==> config.mk <==
export PLATFORM = ihp-sg13g2
export DESIGN_NAME = grf_wb_writer_flat
export DESIGN_NICKNAME = d
export VERILOG_FILES = /design/src/rtl/grf_wb_writer_pkg.sv /design/src/rtl/grf_wb_writer_if.sv /design/src/rtl/grf_wb_fifo.sv /design/src/rtl/grf_wb_writer.sv /design/src/flat_wrapper.sv
export SDC_FILE = /design/constraint.sdc
export NUM_CORES = 1
export LEC_CHECK = 0
export ABC_AREA = 1
export BUFFER_PORTS_ARGS = -buffer_cell sg13g2_buf_2
export CAP_MARGIN = 0
export CELL_PAD_IN_SITES_DETAIL_PLACEMENT = 2
export CELL_PAD_IN_SITES_GLOBAL_PLACEMENT = 2
export CORE_ASPECT_RATIO = 0.6
export CORE_MARGIN = 35
export CORE_UTILIZATION = 40
export CTS_CLUSTER_DIAMETER = 30
export CTS_CLUSTER_SIZE = 8
export DETAILED_ROUTE_END_ITERATION = 8
export GPL_TIMING_DRIVEN = 0
export HOLD_SLACK_MARGIN = 0.12
export PLACE_DENSITY = 0.86
export REMOVE_ABC_BUFFERS = 1
export SYNTH_ARGS = -nofsm -noshare
export SYNTH_HDL_FRONTEND = slang
export SYNTH_SLANG_ARGS = --single-unit
export TNS_END_PERCENT = 20
==> constraint.sdc <==
create_clock -name clk -period 1.88 [get_ports clk]
set_input_delay 0.094 -clock clk [delete_from_list [all_inputs] [get_ports clk]]
set_output_delay 0.094 -clock clk [all_outputs]
set_load 0.02 [all_outputs]
==> src/rtl/grf_wb_writer_pkg.sv <==
// Shared types and constants for the GRF writeback writer.
//   REG_ADDR_W / DATA_W : register-address and data widths
//   ZERO_REG            : hard-wired zero register, never written or forwarded
//   wb_req_t            : one queued register write {addr, data, pc}
package grf_wb_writer_pkg;

  localparam int unsigned REG_ADDR_W = 5;
  localparam int unsigned DATA_W     = 32;

  localparam logic [REG_ADDR_W-1:0] ZERO_REG = 5'd0;

  typedef struct packed {
    logic [REG_ADDR_W-1:0] addr;
    logic [DATA_W-1:0]     data;
    logic [DATA_W-1:0]     pc;
  } wb_req_t;

endpackage

==> src/rtl/grf_wb_writer_if.sv <==
// Writeback-stage request channel (valid/ready handshake).
//   master : writeback stage, drives the request and samples in_ready
//   slave  : grf_wb_writer, samples the request and drives in_ready
interface grf_wb_writer_if;
  import grf_wb_writer_pkg::*;

  logic                  in_valid;
  logic                  in_ready;
  logic                  in_wren;
  logic [REG_ADDR_W-1:0] in_addr;
  logic [DATA_W-1:0]     in_data;
  logic [DATA_W-1:0]     in_pc;

  modport master (output in_valid, in_wren, in_addr, in_data, in_pc, input in_ready);
  modport slave  (input in_valid, in_wren, in_addr, in_data, in_pc, output in_ready);

endinterface

==> src/rtl/grf_wb_fifo.sv <==
// In-order storage for pending register writes.
//   clk, reset : clock, async active-low reset (clears pointers and count)
//   push       : enqueue push_req at tail
//   pop        : dequeue head entry (caller guarantees count != 0)
//   entries    : raw storage array, for the parent's forwarding search
//   valid      : per-slot occupancy bit
//   head       : index of the oldest entry
//   count      : current occupancy
module grf_wb_fifo
  import grf_wb_writer_pkg::*;
#(
  parameter int unsigned DEPTH = 4,
  parameter int unsigned PTR_W = $clog2(DEPTH)
) (
  input  logic             clk,
  input  logic             reset,
  input  logic             push,
  input  wb_req_t          push_req,
  input  logic             pop,
  output wb_req_t          entries [DEPTH],
  output logic [DEPTH-1:0] valid,
  output logic [PTR_W-1:0] head,
  output logic [PTR_W:0]   count
);

  wb_req_t          mem [DEPTH];
  logic [PTR_W-1:0] tail;
  logic [PTR_W-1:0] offset;

  // Pointer and occupancy state; pointers wrap naturally at DEPTH (power of two).
  always_ff @(posedge clk or negedge reset) begin
    if (!reset) begin
      head  <= '0;
      tail  <= '0;
      count <= '0;
    end else begin
      if (push) tail <= tail + PTR_W'(1);
      if (pop)  head <= head + PTR_W'(1);
      case ({push, pop})
        2'b10:   count <= count + (PTR_W+1)'(1);
        2'b01:   count <= count - (PTR_W+1)'(1);
        default: count <= count;
      endcase
    end
  end

  // Storage needs no reset; occupancy is tracked by the pointers.
  always_ff @(posedge clk) begin
    if (push) mem[tail] <= push_req;
  end

  assign entries = mem;

  // A slot is occupied when its distance from head is below count.
  always_comb begin
    valid  = '0;
    offset = '0;
    for (int i = 0; i < int'(DEPTH); i++) begin
      offset   = PTR_W'(i) - head;
      valid[i] = ({1'b0, offset} < count);
    end
  end

endmodule

==> src/rtl/grf_wb_writer.sv <==
// Writeback-side initiator for the GRF write port.
//   clk, reset     : clock, async active-low reset
//   req            : writeback request channel (slave side)
//   wb_hold        : GRF write port busy, suppress drain this cycle
//   A3/WD/WrEn/PC  : registered GRF write port
//   q_addr         : forwarding query address
//   q_hit/q_data   : youngest pending write to q_addr (combinational)
//   count          : FIFO occupancy
module grf_wb_writer
  import grf_wb_writer_pkg::*;
#(
  parameter int unsigned DEPTH = 4,
  parameter int unsigned PTR_W = $clog2(DEPTH)
) (
  input  logic                  clk,
  input  logic                  reset,
  grf_wb_writer_if.slave        req,
  input  logic                  wb_hold,
  output logic [REG_ADDR_W-1:0] A3,
  output logic [DATA_W-1:0]     WD,
  output logic                  WrEn,
  output logic [DATA_W-1:0]     PC,
  input  logic [REG_ADDR_W-1:0] q_addr,
  output logic                  q_hit,
  output logic [DATA_W-1:0]     q_data,
  output logic [PTR_W:0]        count
);

  wb_req_t          entries [DEPTH];
  wb_req_t          push_req;
  logic [DEPTH-1:0] valid;
  logic [PTR_W-1:0] head;
  logic [PTR_W-1:0] idx;
  logic             push;
  logic             pop;

  // Ready is a pure function of occupancy; no bypass when a pop is pending.
  assign req.in_ready = (count != (PTR_W+1)'(DEPTH));

  // Non-writing and r0 transfers are accepted but never queued.
  assign push = req.in_valid && req.in_ready && req.in_wren && (req.in_addr != ZERO_REG);
  assign pop  = (count != '0) && !wb_hold;

  assign push_req = '{addr: req.in_addr, data: req.in_data, pc: req.in_pc};

  grf_wb_fifo #(.DEPTH(DEPTH), .PTR_W(PTR_W)) u_fifo (
    .clk      (clk),
    .reset    (reset),
    .push     (push),
    .push_req (push_req),
    .pop      (pop),
    .entries  (entries),
    .valid    (valid),
    .head     (head),
    .count    (count)
  );

  // Commit stage: one WrEn pulse per popped entry; address/data/pc hold otherwise.
  always_ff @(posedge clk or negedge reset) begin
    if (!reset) begin
      A3   <= '0;
      WD   <= '0;
      PC   <= '0;
      WrEn <= 1'b0;
    end else if (pop) begin
      A3   <= entries[head].addr;
      WD   <= entries[head].data;
      PC   <= entries[head].pc;
      WrEn <= 1'b1;
    end else begin
      WrEn <= 1'b0;
    end
  end

  // Forwarding: commit stage first, then FIFO oldest-to-youngest so the youngest match wins.
  always_comb begin
    q_hit  = 1'b0;
    q_data = '0;
    idx    = '0;
    if (q_addr != ZERO_REG) begin
      if (WrEn && (A3 == q_addr)) begin
        q_hit  = 1'b1;
        q_data = WD;
      end
      for (int k = 0; k < int'(DEPTH); k++) begin
        idx = head + PTR_W'(k);
        if (valid[idx] && (entries[idx].addr == q_addr)) begin
          q_hit  = 1'b1;
          q_data = entries[idx].data;
        end
      end
    end
  end

endmodule

==> src/flat_wrapper.sv <==
// flat-port wrapper written by rule: the top's interface ports become plain ports
module grf_wb_writer_flat import grf_wb_writer_pkg::*;
#(
  parameter int unsigned DEPTH = 4,
  parameter int unsigned PTR_W = $clog2(DEPTH)
)
  (clk, reset, wb_hold, A3, WD, WrEn, PC, q_addr, q_hit, q_data, count, req_in_valid, req_in_wren, req_in_addr, req_in_data, req_in_pc, req_in_ready);
  grf_wb_writer_if req_i ();
  input  logic clk;
  input  logic reset;
  input  logic wb_hold;
  output logic [REG_ADDR_W-1:0] A3;
  output logic [DATA_W-1:0] WD;
  output logic WrEn;
  output logic [DATA_W-1:0] PC;
  input  logic [REG_ADDR_W-1:0] q_addr;
  output logic q_hit;
  output logic [DATA_W-1:0] q_data;
  output logic [PTR_W:0] count;
  input wire logic [$bits(req_i.in_valid)-1:0] req_in_valid;
  input wire logic [$bits(req_i.in_wren)-1:0] req_in_wren;
  input wire logic [$bits(req_i.in_addr)-1:0] req_in_addr;
  input wire logic [$bits(req_i.in_data)-1:0] req_in_data;
  input wire logic [$bits(req_i.in_pc)-1:0] req_in_pc;
  output wire logic [$bits(req_i.in_ready)-1:0] req_in_ready;
  assign req_i.in_valid = req_in_valid;
  assign req_i.in_wren = req_in_wren;
  assign req_i.in_addr = req_in_addr;
  assign req_i.in_data = req_in_data;
  assign req_i.in_pc = req_in_pc;
  assign req_in_ready = req_i.in_ready;
  grf_wb_writer #(.DEPTH(DEPTH), .PTR_W(PTR_W)) u_core (.clk(clk), .reset(reset), .req(req_i), .wb_hold(wb_hold), .A3(A3), .WD(WD), .WrEn(WrEn), .PC(PC), .q_addr(q_addr), .q_hit(q_hit), .q_data(q_data), .count(count));
endmodule
==> impl_metrics.env, run 1 <==
export IMPL_final_common_cell="nand2_1"
export IMPL_worstPathArrival_ns=2.83
export IMPL_drv_slew=0
export IMPL_layout_cells_non_filler=3466
export IMPL_muxShareOfSynthArea_pct=4.58
export IMPL_layout_common_cells="538 x nand2_1, 483 x o21ai_1, 348 x dfrbpq_1"
export IMPL_hold_viol=0
export IMPL_swShare_pct=36.0
export IMPL_critPathLaunchType="flop"
export IMPL_std_cell_rows=62
export IMPL_grt_max_degree=17
export IMPL_switchingPower_mw=18.4
export IMPL_grt_ovfl_total=0
export IMPL_mappedNetlistArea_um2=38100
export IMPL_hp_class="primary input to async pin"
export IMPL_dieHeight_um=309
export IMPL_yosysWarnings=1
export IMPL_synth_seq_area_share_pct=45.4
export IMPL_metal4_length_mm=13.7
export IMPL_drt_pass1_iter_count=5
export IMPL_clk_pin_slew_ns=0.02
export IMPL_power_density_nw_per_um2=1010
export IMPL_globalplace_congestion=0.491
export IMPL_ctsLongestPathBuffers=3
export IMPL_post_route_min_period_ns=2.92
export IMPL_ios=186
export IMPL_slew_headroom_pct=83.8
export IMPL_nets=3471
export IMPL_critPathMaxFanout=8
export IMPL_dp_cells=3156
export IMPL_synthCells=2590
export IMPL_crit_type="flop to primary output"
export IMPL_coreArea_um2=93300
export IMPL_drt_iter0_markers=1999
export IMPL_drv_fanout=1
export IMPL_grt_pass1_wl_mm=210
export IMPL_chipWidth_um=468
export IMPL_cts_buffers=112
export IMPL_dpl_hpwl_mm=95.7
export IMPL_clkPwrFrac_pct=26.1
export IMPL_required_ns=1.79
export IMPL_synth_xor_area_share_pct=0.648
export IMPL_synth_avg_cell_area_um2=14.7
export IMPL_wl_metal3_mm=59.7
export IMPL_synth_compound_area_share_pct=15.5
export IMPL_p_leak_nw=3010
export IMPL_ant_nets=0
export IMPL_crit_top_cell="buf_16"
export IMPL_finClkSkew_ns=0.0149
export IMPL_peakVddDrop_mv=45.6
export IMPL_internal_power_mw=32.7
export IMPL_initial_core_util_pct=40.8
export IMPL_endpoint_kind="primary output"
export IMPL_grt_pass1_vias=23317
export IMPL_post_route_util_pct=54.5
export IMPL_drc=0
export IMPL_outcome="finished, violations left"
export IMPL_grt_use_total_pct=12.8
export IMPL_diodes=0
export IMPL_cts_tree="built"
export IMPL_worst_hold_slack_ns=0.244
export IMPL_rsz0062_at_grt="true"
export IMPL_ys_types=31
export IMPL_drt_total_wl_mm=155
export IMPL_die_area_um2=145000
export IMPL_yosys_register_bits=353
export IMPL_top_layer="Metal5"
export IMPL_syn_to_final_growth_pct=33.6
export IMPL_port_buffers=185
export IMPL_comb_power_share_pct=40.7
export IMPL_slowest_delay_ns=0.20
export IMPL_antenna_found_initial=0
export IMPL_max_clock_freq_mhz=342
export IMPL_root_buffer="buf_16"
export IMPL_clkLatencyLatePin_ns=0.34
export IMPL_synth_comb_area_leader="simple AND/OR/NAND/NOR gates"
export IMPL_htree_levels=4
export IMPL_cts_sinks=353
export IMPL_via_per_inst=6.77
export IMPL_synthSimpleGateAreaFrac_pct=23.0
export IMPL_tightest_slew_ns=0.407
export IMPL_max_cap_viol_count=0
export IMPL_setup_slack_ns=-1.04
export IMPL_setup_viol=60
export IMPL_pwr_share_seq_pct=33.2
export IMPL_cp_slowest_cell="dfrbpq_2"
export IMPL_violations="max-fanout violations, negative setup slack"
export IMPL_taps=0
export IMPL_fin_crit_sh_pct=155
export IMPL_routedLengthmetal2_mm=81.5
export IMPL_drive_gt1_share_pct=19.1
export IMPL_wl_per_cell_um=44.8
export IMPL_vias=23469
## through the flow
stage / setup TNS, ns / total power [mW] / setup WS, ns / instance area, um2
2_1_floorplan: -869.84 / 26.2 / -4.39 / 37200
3_3_place_gp: -2110.97 / 28.8 / -9.43 / 38900
3_5_place_dp: -212.11 / 33.0 / -4.05 / 41200
4_1_cts: -42.84 / 48.8 / -1.06 / 50200
5_1_grt: -46.30 / 52.9 / -1.24 / 50900
6_report: -33.67 / 51.2 / -1.04 / 50900
## worst max-delay path: cells and delay by family, from the launching register on
family | cells | cell delay [ns]
buffers and inverters | 16 | 1.35
and+or+nand+nor | 6 | 0.57
AOI/OAI and AO/OA | 2 | 0.22
DFF | 1 | 0.20
xor gates and xnor gates | 1 | 0.16
## layer usage
metal,up-vias,global-route usage [%]
Metal1,10155,-
Metal2,11898,33.7
Metal3,1384,18.0
Metal4,32,1.60
Metal5,-,0
## cell type report
cell class / count / area, um2
multi-input cells: 1804 / 16700
clock inverters: 60 / 386
flip-flops and latches: 353 / 17300
tie cells: 276 / 2000
inverters: 225 / 1280
clock buffers: 128 / 5500
repair buffers: 620 / 7660
fillers: 5749 / 42400
## cell families (layout without fill, tap and decap cells)
logic type	after synthesis	in the layout
xor gates and xnor gates	17	17
and+or+nand+nor	1066	1066
DFF	353	353
muxes	96	96
other	1	276
buffers and inverters	432	1033
AOI/OAI and AO/OA	625	625
## cell usage after synthesis
library cell | n | area [um2]
nand2b_1 | 102 | 925
buf_4 | 48 | 697
inv_4 | 2 | 21.8
nor2_2 | 7 | 76.2
nor2_1 | 133 | 965
xor2_1 | 2 | 29.0
a22oi_1 | 33 | 358
buf_16 | 13 | 590
nand2_2 | 46 | 501
and2_1 | 2 | 18.1
inv_8 | 2 | 36.3
inv_2 | 2 | 14.5
nor2b_1 | 33 | 299
nor3_1 | 31 | 281
nor2b_2 | 1 | 12.7
nand4_1 | 2 | 21.8
xnor2_1 | 15 | 218
buf_2 | 71 | 644
nand2_1 | 543 | 3940
buf_1 | 52 | 377
a21oi_1 | 79 | 717
nor3_2 | 30 | 490
nor4_1 | 1 | 10.9
buf_8 | 23 | 543
inv_1 | 219 | 1190
dfrbpq_1 | 353 | 17300
nand3_1 | 135 | 1220
mux2_1 | 96 | 1740
o21ai_1 | 483 | 4380
tiehi | 1 | 7.26
a21oi_2 | 30 | 435
## worst paths after layout
kind | start | endpoint | slack [ns] | depth (start not counted)
max | u_core.u_fifo.head[1] | q_data[25] | -1.04 | 25
min | reset | u_core.u_fifo.head[1] | 0.24 | 2
max reg2reg | u_core.u_fifo.count[2] | u_core.u_fifo.count[0] | -0.18 | 14
min reg2reg | u_core.u_fifo.entries[72] | u_core.u_fifo.entries[72] | 0.29 | 2
max in group asynchronous | reset | u_core.PC[25] | 0.76 | 4
min in group clk | req_in_valid | u_core.u_fifo.tail[1] | 0.25 | 5
## power by group through the flow
| stage | sequential, mW | clock (mW) | combinational [mW] |
|---|---|---|---|
| after CTS | 16.7 | 13.1 | 19.0 |
| after floorplan | 16.9 | 0 | 9.29 |
| after global placement | 16.9 | 0 | 11.9 |
| after detailed placement | 16.7 | 0 | 16.3 |
| final | 17.0 | 13.4 | 20.8 |
| after global routing | 17.2 | 13.7 | 22.1 |
## sequential cells by signal, summed over array words and instances, names as in the netlist
| name | count |
|---|---|
| u_core.A3 | 5 |
| u_core.WD | 32 |
| u_core.u_fifo.tail | 2 |
| u_core.u_fifo.head | 2 |
| u_core.u_fifo.entries | 276 |
| u_core.u_fifo.count | 3 |
| u_core.WrEn | 1 |
| u_core.PC | 32 |
## what timing repair did
action | 4_1_cts | 5_1_grt
endpoints found under the hold margin | 277 | 0
setup buffers | 37 | 27
hold buffers | 71 | 0
setup endpoints to repair | 372 | 245
pin swaps | 47 | 25
resized for setup | 286 | 100
No activity file was read; power rests on OpenSTA's default activity.
==> inputs of run 2 (changes only) <==
Settings changed: CORE_ASPECT_RATIO 0.6 to 1.75, GPL_ROUTABILITY_DRIVEN set to 0.
==> run 2 against run 1 <==
Net effect: the run still ends with max-fanout violations, negative setup slack unresolved; via count increased by 1.4%; worst setup slack improved by 0.19 ns; total power grew 3.4%; non-clock buffer count increased by 49; sequential share of layout area decreased by 1.2 points; highest routed layer unchanged.
==> impl_metrics.env, run 2 (synthesis results as in run 1) <==
export IMPL_outcome="finished, violations left"
export IMPL_violations="max-fanout violations, negative setup slack"
export IMPL_grt_pass1_vias=23173
export IMPL_diodes=0
export IMPL_chipWidth_um=303
export IMPL_drive_gt1_share_pct=21.5
export IMPL_critPathLaunchType="flop"
export IMPL_crit_type="flop to primary output"
export IMPL_clk_pin_slew_ns=0.03
export IMPL_std_cell_rows=107
export IMPL_required_ns=1.79
export IMPL_grt_use_total_pct=13.1
export IMPL_endpoint_kind="primary output"
export IMPL_drc=0
export IMPL_htree_levels=4
export IMPL_wl_metal3_mm=59.0
export IMPL_layout_cells_non_filler=3506
export IMPL_peakVddDrop_mv=27.5
export IMPL_antenna_found_initial=0
export IMPL_p_leak_nw=3020
export IMPL_port_buffers=185
export IMPL_total_power_mw=52.9
export IMPL_drt_iter0_markers=2062
export IMPL_drt_pass1_iter_count=5
export IMPL_critPathMaxFanout=8
export IMPL_setup_slack_ns=-0.852
export IMPL_crit_chain="buf_8 -> buf_16 -> buf_16 -> inv_8 -> buf_16 -> buf_1 -> buf_4 -> buf_8 -> nand2_1 -> nand3_1 -> nand2_2 -> xnor2_1 -> nor2_2 -> buf_8 -> nand2_2 -> buf_8 -> buf_8 -> nand2_1 -> nand3_1 -> nand2_2 -> a21oi_2 -> buf_8"
export IMPL_slowest_delay_ns=0.19
export IMPL_worst_hold_slack_ns=0.225
export IMPL_critPathBufInv=12
export IMPL_die_area_um2=145000
export IMPL_setup_viol=39
export IMPL_largest_reg_flops=276
export IMPL_wl_per_cell_um=45.4
export IMPL_grt_max_degree=17
export IMPL_power_density_nw_per_um2=1000
export IMPL_clkLatencyLatePin_ns=0.34
export IMPL_coreArea_um2=94200
export IMPL_tightest_slew_ns=0.446
export IMPL_fin_crit_sh_pct=145
export IMPL_cts_tree="built"
export IMPL_cts_buffers=106
export IMPL_cp_slowest_cell="dfrbpq_2"
export IMPL_final_common_cell="nand2_1"
export IMPL_layout_common_cells="523 x nand2_1, 483 x o21ai_1, 348 x dfrbpq_1"
export IMPL_max_clock_freq_mhz=366
export IMPL_routedLengthmetal2_mm=85.4
export IMPL_dpl_hpwl_mm=92.5
export IMPL_metal4_length_mm=14.5
export IMPL_dp_slack_ns=-3.58
export IMPL_ant_nets=0
export IMPL_post_route_util_pct=56.0
export IMPL_finalInstanceArea_um2=52700
export IMPL_place_area_um2=41200
export IMPL_crit_top_cell="buf_8"
export IMPL_dieHeight_um=478
export IMPL_initial_core_util_pct=40.4
export IMPL_top_layer="Metal5"
export IMPL_worstPathArrival_ns=2.64
export IMPL_syn_to_final_growth_pct=38.4
export IMPL_cts_sinks=353
export IMPL_slew_headroom_pct=82.2
export IMPL_max_cap_viol_count=0
export IMPL_drv_fanout=1
export IMPL_taps=0
export IMPL_path_delay_family="buffers and inverters"
export IMPL_reg2reg_slack_ns=-0.46
export IMPL_dp_cells=3155
export IMPL_grt_ovfl_total=0
export IMPL_tns_ns=-25.71
export IMPL_rsz0062_at_grt="true"
export IMPL_drt_total_wl_mm=159
export IMPL_drv_slew=0
export IMPL_via_per_inst=6.79
export IMPL_post_route_min_period_ns=2.73
export IMPL_ios=186
export IMPL_grt_pass1_wl_mm=212
export IMPL_fillerInstances=5617
export IMPL_ctsLongestPathBuffers=3
export IMPL_finClkSkew_ns=0.0204
export IMPL_hp_class="primary input to flop"
export IMPL_vias=23789
export IMPL_root_buffer="buf_16"
export IMPL_hold_viol=0
export IMPL_nets=3514
run 2: worst min-delay path, cell delays in order:
cell and delay, ns:
buf_2 0.06, nand3_1 0.05, a21oi_2 0.07, buf_8 0.10
buf_8 0.07, xnor2_1 0.07
run 2: worst paths after layout:
path	from	to	cells past startpoint
setup / recovery	u_core.u_fifo.head[0]	q_data[11]	22
hold / removal	req_in_valid	u_core.u_fifo.tail[0]	6
setup reg to reg	u_core.u_fifo.head[0]	u_core.A3[2]	28
hold reg to reg	u_core.u_fifo.entries[160]	u_core.u_fifo.entries[160]	2
max in group asynchronous	reset	u_core.WD[5]	4
min in group asynchronous	reset	u_core.WD[25]	2
run 2: power breakdown:
group,internal [mW],switching (mW)
registers,15.2,1.83
clock network,9.89,3.96
logic,8.89,13.1
total,34.0,18.9
run 2: layout make-up:
class | count | area (um2) | area share (%)
clock buffers | 135 | 5780 | 11.0
inverters | 225 | 1310 | 2.49
tie cells | 276 | 2000 | 3.80
clock inverters | 44 | 318 | 0.603
repair buffers | 669 | 9120 | 17.3
multi-input cells | 1804 | 16900 | 32.0
flip-flops and latches | 353 | 17300 | 32.8
run 2: metal layers:
metal	vias to the layer above	GRT usage [%]
Metal5	-	0
Metal3	1482	17.5
Metal1	10252	-
Metal2	12025	35.4
Metal4	30	1.27
run 2: repair_timing:
action	in CTS	in global routing
endpoints found under the setup margin	364	294
resized for setup	406	156
setup buffers	88	36
endpoints found under the hold margin	277	0
cloned	0	0
pin swaps	75	42
hold buffers	70	0
==> inputs of run 3 (changes only) <==
Settings changed: CORE_MARGIN 35 to not set.
==> run 3 against run 2 <==
Net effect: the run still ends with max-fanout violations, negative setup slack unresolved; clock power hardly changed; first-iteration DRC count is 7.9% lower; flip-flop and latch count stayed put; clock-buffer cell count is 2 higher; die area is 18% lower; sequential power hardly changed; non-clock buffer count is 43 lower; register-to-register slack better by 0.39 ns; fmax is 4.1% lower; sequential share of layout area is 0.82 points higher; combinational power is 5% lower; core utilization is 1.4 points lower; critical path type unchanged; largest cell class unchanged.
==> impl_metrics.env, run 3 (synthesis results as in run 1) <==
export IMPL_outcome="finished, violations left"
export IMPL_violations="max-fanout violations, negative setup slack"
export IMPL_dp_cells=3155
export IMPL_crit_type="flop to primary output"
export IMPL_worstPathArrival_ns=2.76
export IMPL_coreArea_um2=94200
export IMPL_clkLatencyLatePin_ns=0.34
export IMPL_ios=186
export IMPL_max_cap_viol_count=0
export IMPL_nets=3473
export IMPL_diodes=0
export IMPL_drv_fanout=1
export IMPL_dpl_hpwl_mm=89.1
export IMPL_critPathLaunchType="flop"
export IMPL_max_clock_freq_mhz=351
export IMPL_cts_tree="built"
export IMPL_fin_crit_sh_pct=152
export IMPL_drive_gt1_share_pct=20.7
export IMPL_drt_iter0_markers=1900
export IMPL_grt_pass1_wl_mm=199
export IMPL_root_buffer="buf_16"
export IMPL_drt_total_wl_mm=149
export IMPL_grt_max_degree=17
export IMPL_post_route_util_pct=54.6
export IMPL_syn_to_final_growth_pct=35.0
export IMPL_vias=23073
export IMPL_total_power_mw=51.9
export IMPL_tns_ns=-28.83
export IMPL_wl_per_cell_um=43.0
export IMPL_via_per_inst=6.66
export IMPL_chipWidth_um=268
export IMPL_worst_r2r_path_depth=12
export IMPL_grt_use_total_pct=15.0
export IMPL_layout_common_cells="522 x nand2_1, 483 x o21ai_1, 350 x dfrbpq_1"
export IMPL_hold_viol=0
export IMPL_setup_viol=43
export IMPL_std_cell_rows=107
export IMPL_rsz0062_at_grt="true"
export IMPL_port_buffers=185
export IMPL_drv_slew=0
export IMPL_required_ns=1.79
export IMPL_worstReg2RegEnd="u_core.u_fifo.count[1]"
export IMPL_slowest_delay_ns=0.24
export IMPL_critPathMaxFanout=8
export IMPL_largest_reg_flops=276
export IMPL_initial_core_util_pct=40.4
export IMPL_die_area_um2=119000
export IMPL_cts_buffers=108
export IMPL_dieHeight_um=443
export IMPL_clk_pin_slew_ns=0.02
export IMPL_antenna_found_initial=1
export IMPL_ctsLongestPathBuffers=3
export IMPL_drc=0
export IMPL_drt_pass1_iter_count=5
export IMPL_ant_nets=0
export IMPL_p_leak_nw=3060
export IMPL_power_density_nw_per_um2=1010
export IMPL_finClkSkew_ns=0.0119
export IMPL_slew_headroom_pct=84.5
export IMPL_endpoint_kind="primary output"
export IMPL_cp_slowest_cell="dfrbpq_2"
export IMPL_taps=0
export IMPL_cts_sinks=353
export IMPL_grt_pass1_vias=22415
export IMPL_tightest_slew_ns=0.388
export IMPL_grt_ovfl_total=0
export IMPL_peakVddDrop_mv=21.0
export IMPL_final_common_cell="nand2_1"
export IMPL_worst_hold_slack_ns=0.265
export IMPL_reg2reg_slack_ns=-0.07
export IMPL_setup_slack_ns=-0.970
export IMPL_layout_cells_non_filler=3464
export IMPL_post_route_min_period_ns=2.85
export IMPL_crit_chain="buf_8 -> buf_16 -> inv_8 -> buf_16 -> buf_4 -> nand2_1 -> nand3_1 -> nand2_2 -> nand2_1 -> nand2_1 -> nand2_2 -> nor2_2 -> buf_8 -> buf_1 -> nand3_1 -> nand3_1 -> nand2_2 -> a21oi_2 -> buf_8"
export IMPL_htree_levels=4
export IMPL_rr_startpoint="u_core.u_fifo.count[2]"
export IMPL_hp_class="primary input to async pin"
-- run 3: final cells by class --
class / instances / area (um2)
timing repair buffer: 626 / 7820
sequential: 353 / 17300
clock buffer: 137 / 5800
clock inverter: 43 / 330
multi-input combinational: 1804 / 16900
fill: 5740 / 42800
inverter: 225 / 1280
tie: 276 / 2000
-- run 3: worst max-delay path, delay by kind of cell, from the launching register on --
family,cells,cell delay (ns)
buffers and inverters,8,0.87
and+or+nand+nor,10,1.24
AOI/OAI and AO/OA,1,0.08
DFF,1,0.24
-- run 3: worst max-delay path by stage --
| stage | endpoint | slack (ns) | from | cells after the start |
|---|---|---|---|---|
| floorplan | q_data[0] | -4.39 | u_core.u_fifo.head[0] | 9 |
| global route | q_data[6] | -1.11 | u_core.u_fifo.head[0] | 19 |
| CTS | q_data[8] | -0.92 | u_core.u_fifo.head[1] | 23 |
| detailed placement | q_data[27] | -2.92 | u_core.u_fifo.head[1] | 24 |
| global placement | q_data[1] | -9.49 | u_core.u_fifo.head[0] | 10 |
| finish | q_data[6] | -0.97 | u_core.u_fifo.head[0] | 19 |
-- run 3: repair_timing --
item | in CTS | in global routing
resized for setup | 287 | 152
hold buffers | 72 | 0
hold endpoints to repair | 280 | 0
pin swaps | 41 | 55
setup buffers | 38 | 34
setup endpoints to repair | 290 | 193
-- run 3: metrics by stage --
step | setup WS [ns] | cell area [um2]
after floorplan | -4.39 | 37200
after global placement | -9.49 | 38900
after detailed placement | -2.92 | 41200
after CTS | -0.919 | 50300
after global routing | -1.11 | 51400
final | -0.970 | 51400
-- run 3: layer usage --
metal   track usage (%)  wire length (um)  vias up
Metal5                0               156        -
Metal4             1.14             12200       19
Metal3             19.9             54900     1299
Metal2             41.4             81600    11575
Metal1                -                 -    10180
-- run 3: report_power, final --
group / total (mW) / switching [mW] / internal (mW)
logic: 21.0 / 12.6 / 8.41
registers: 17.0 / 1.84 / 15.2
clock network: 13.9 / 3.95 / 9.94
total: 51.9 / 18.4 / 33.5
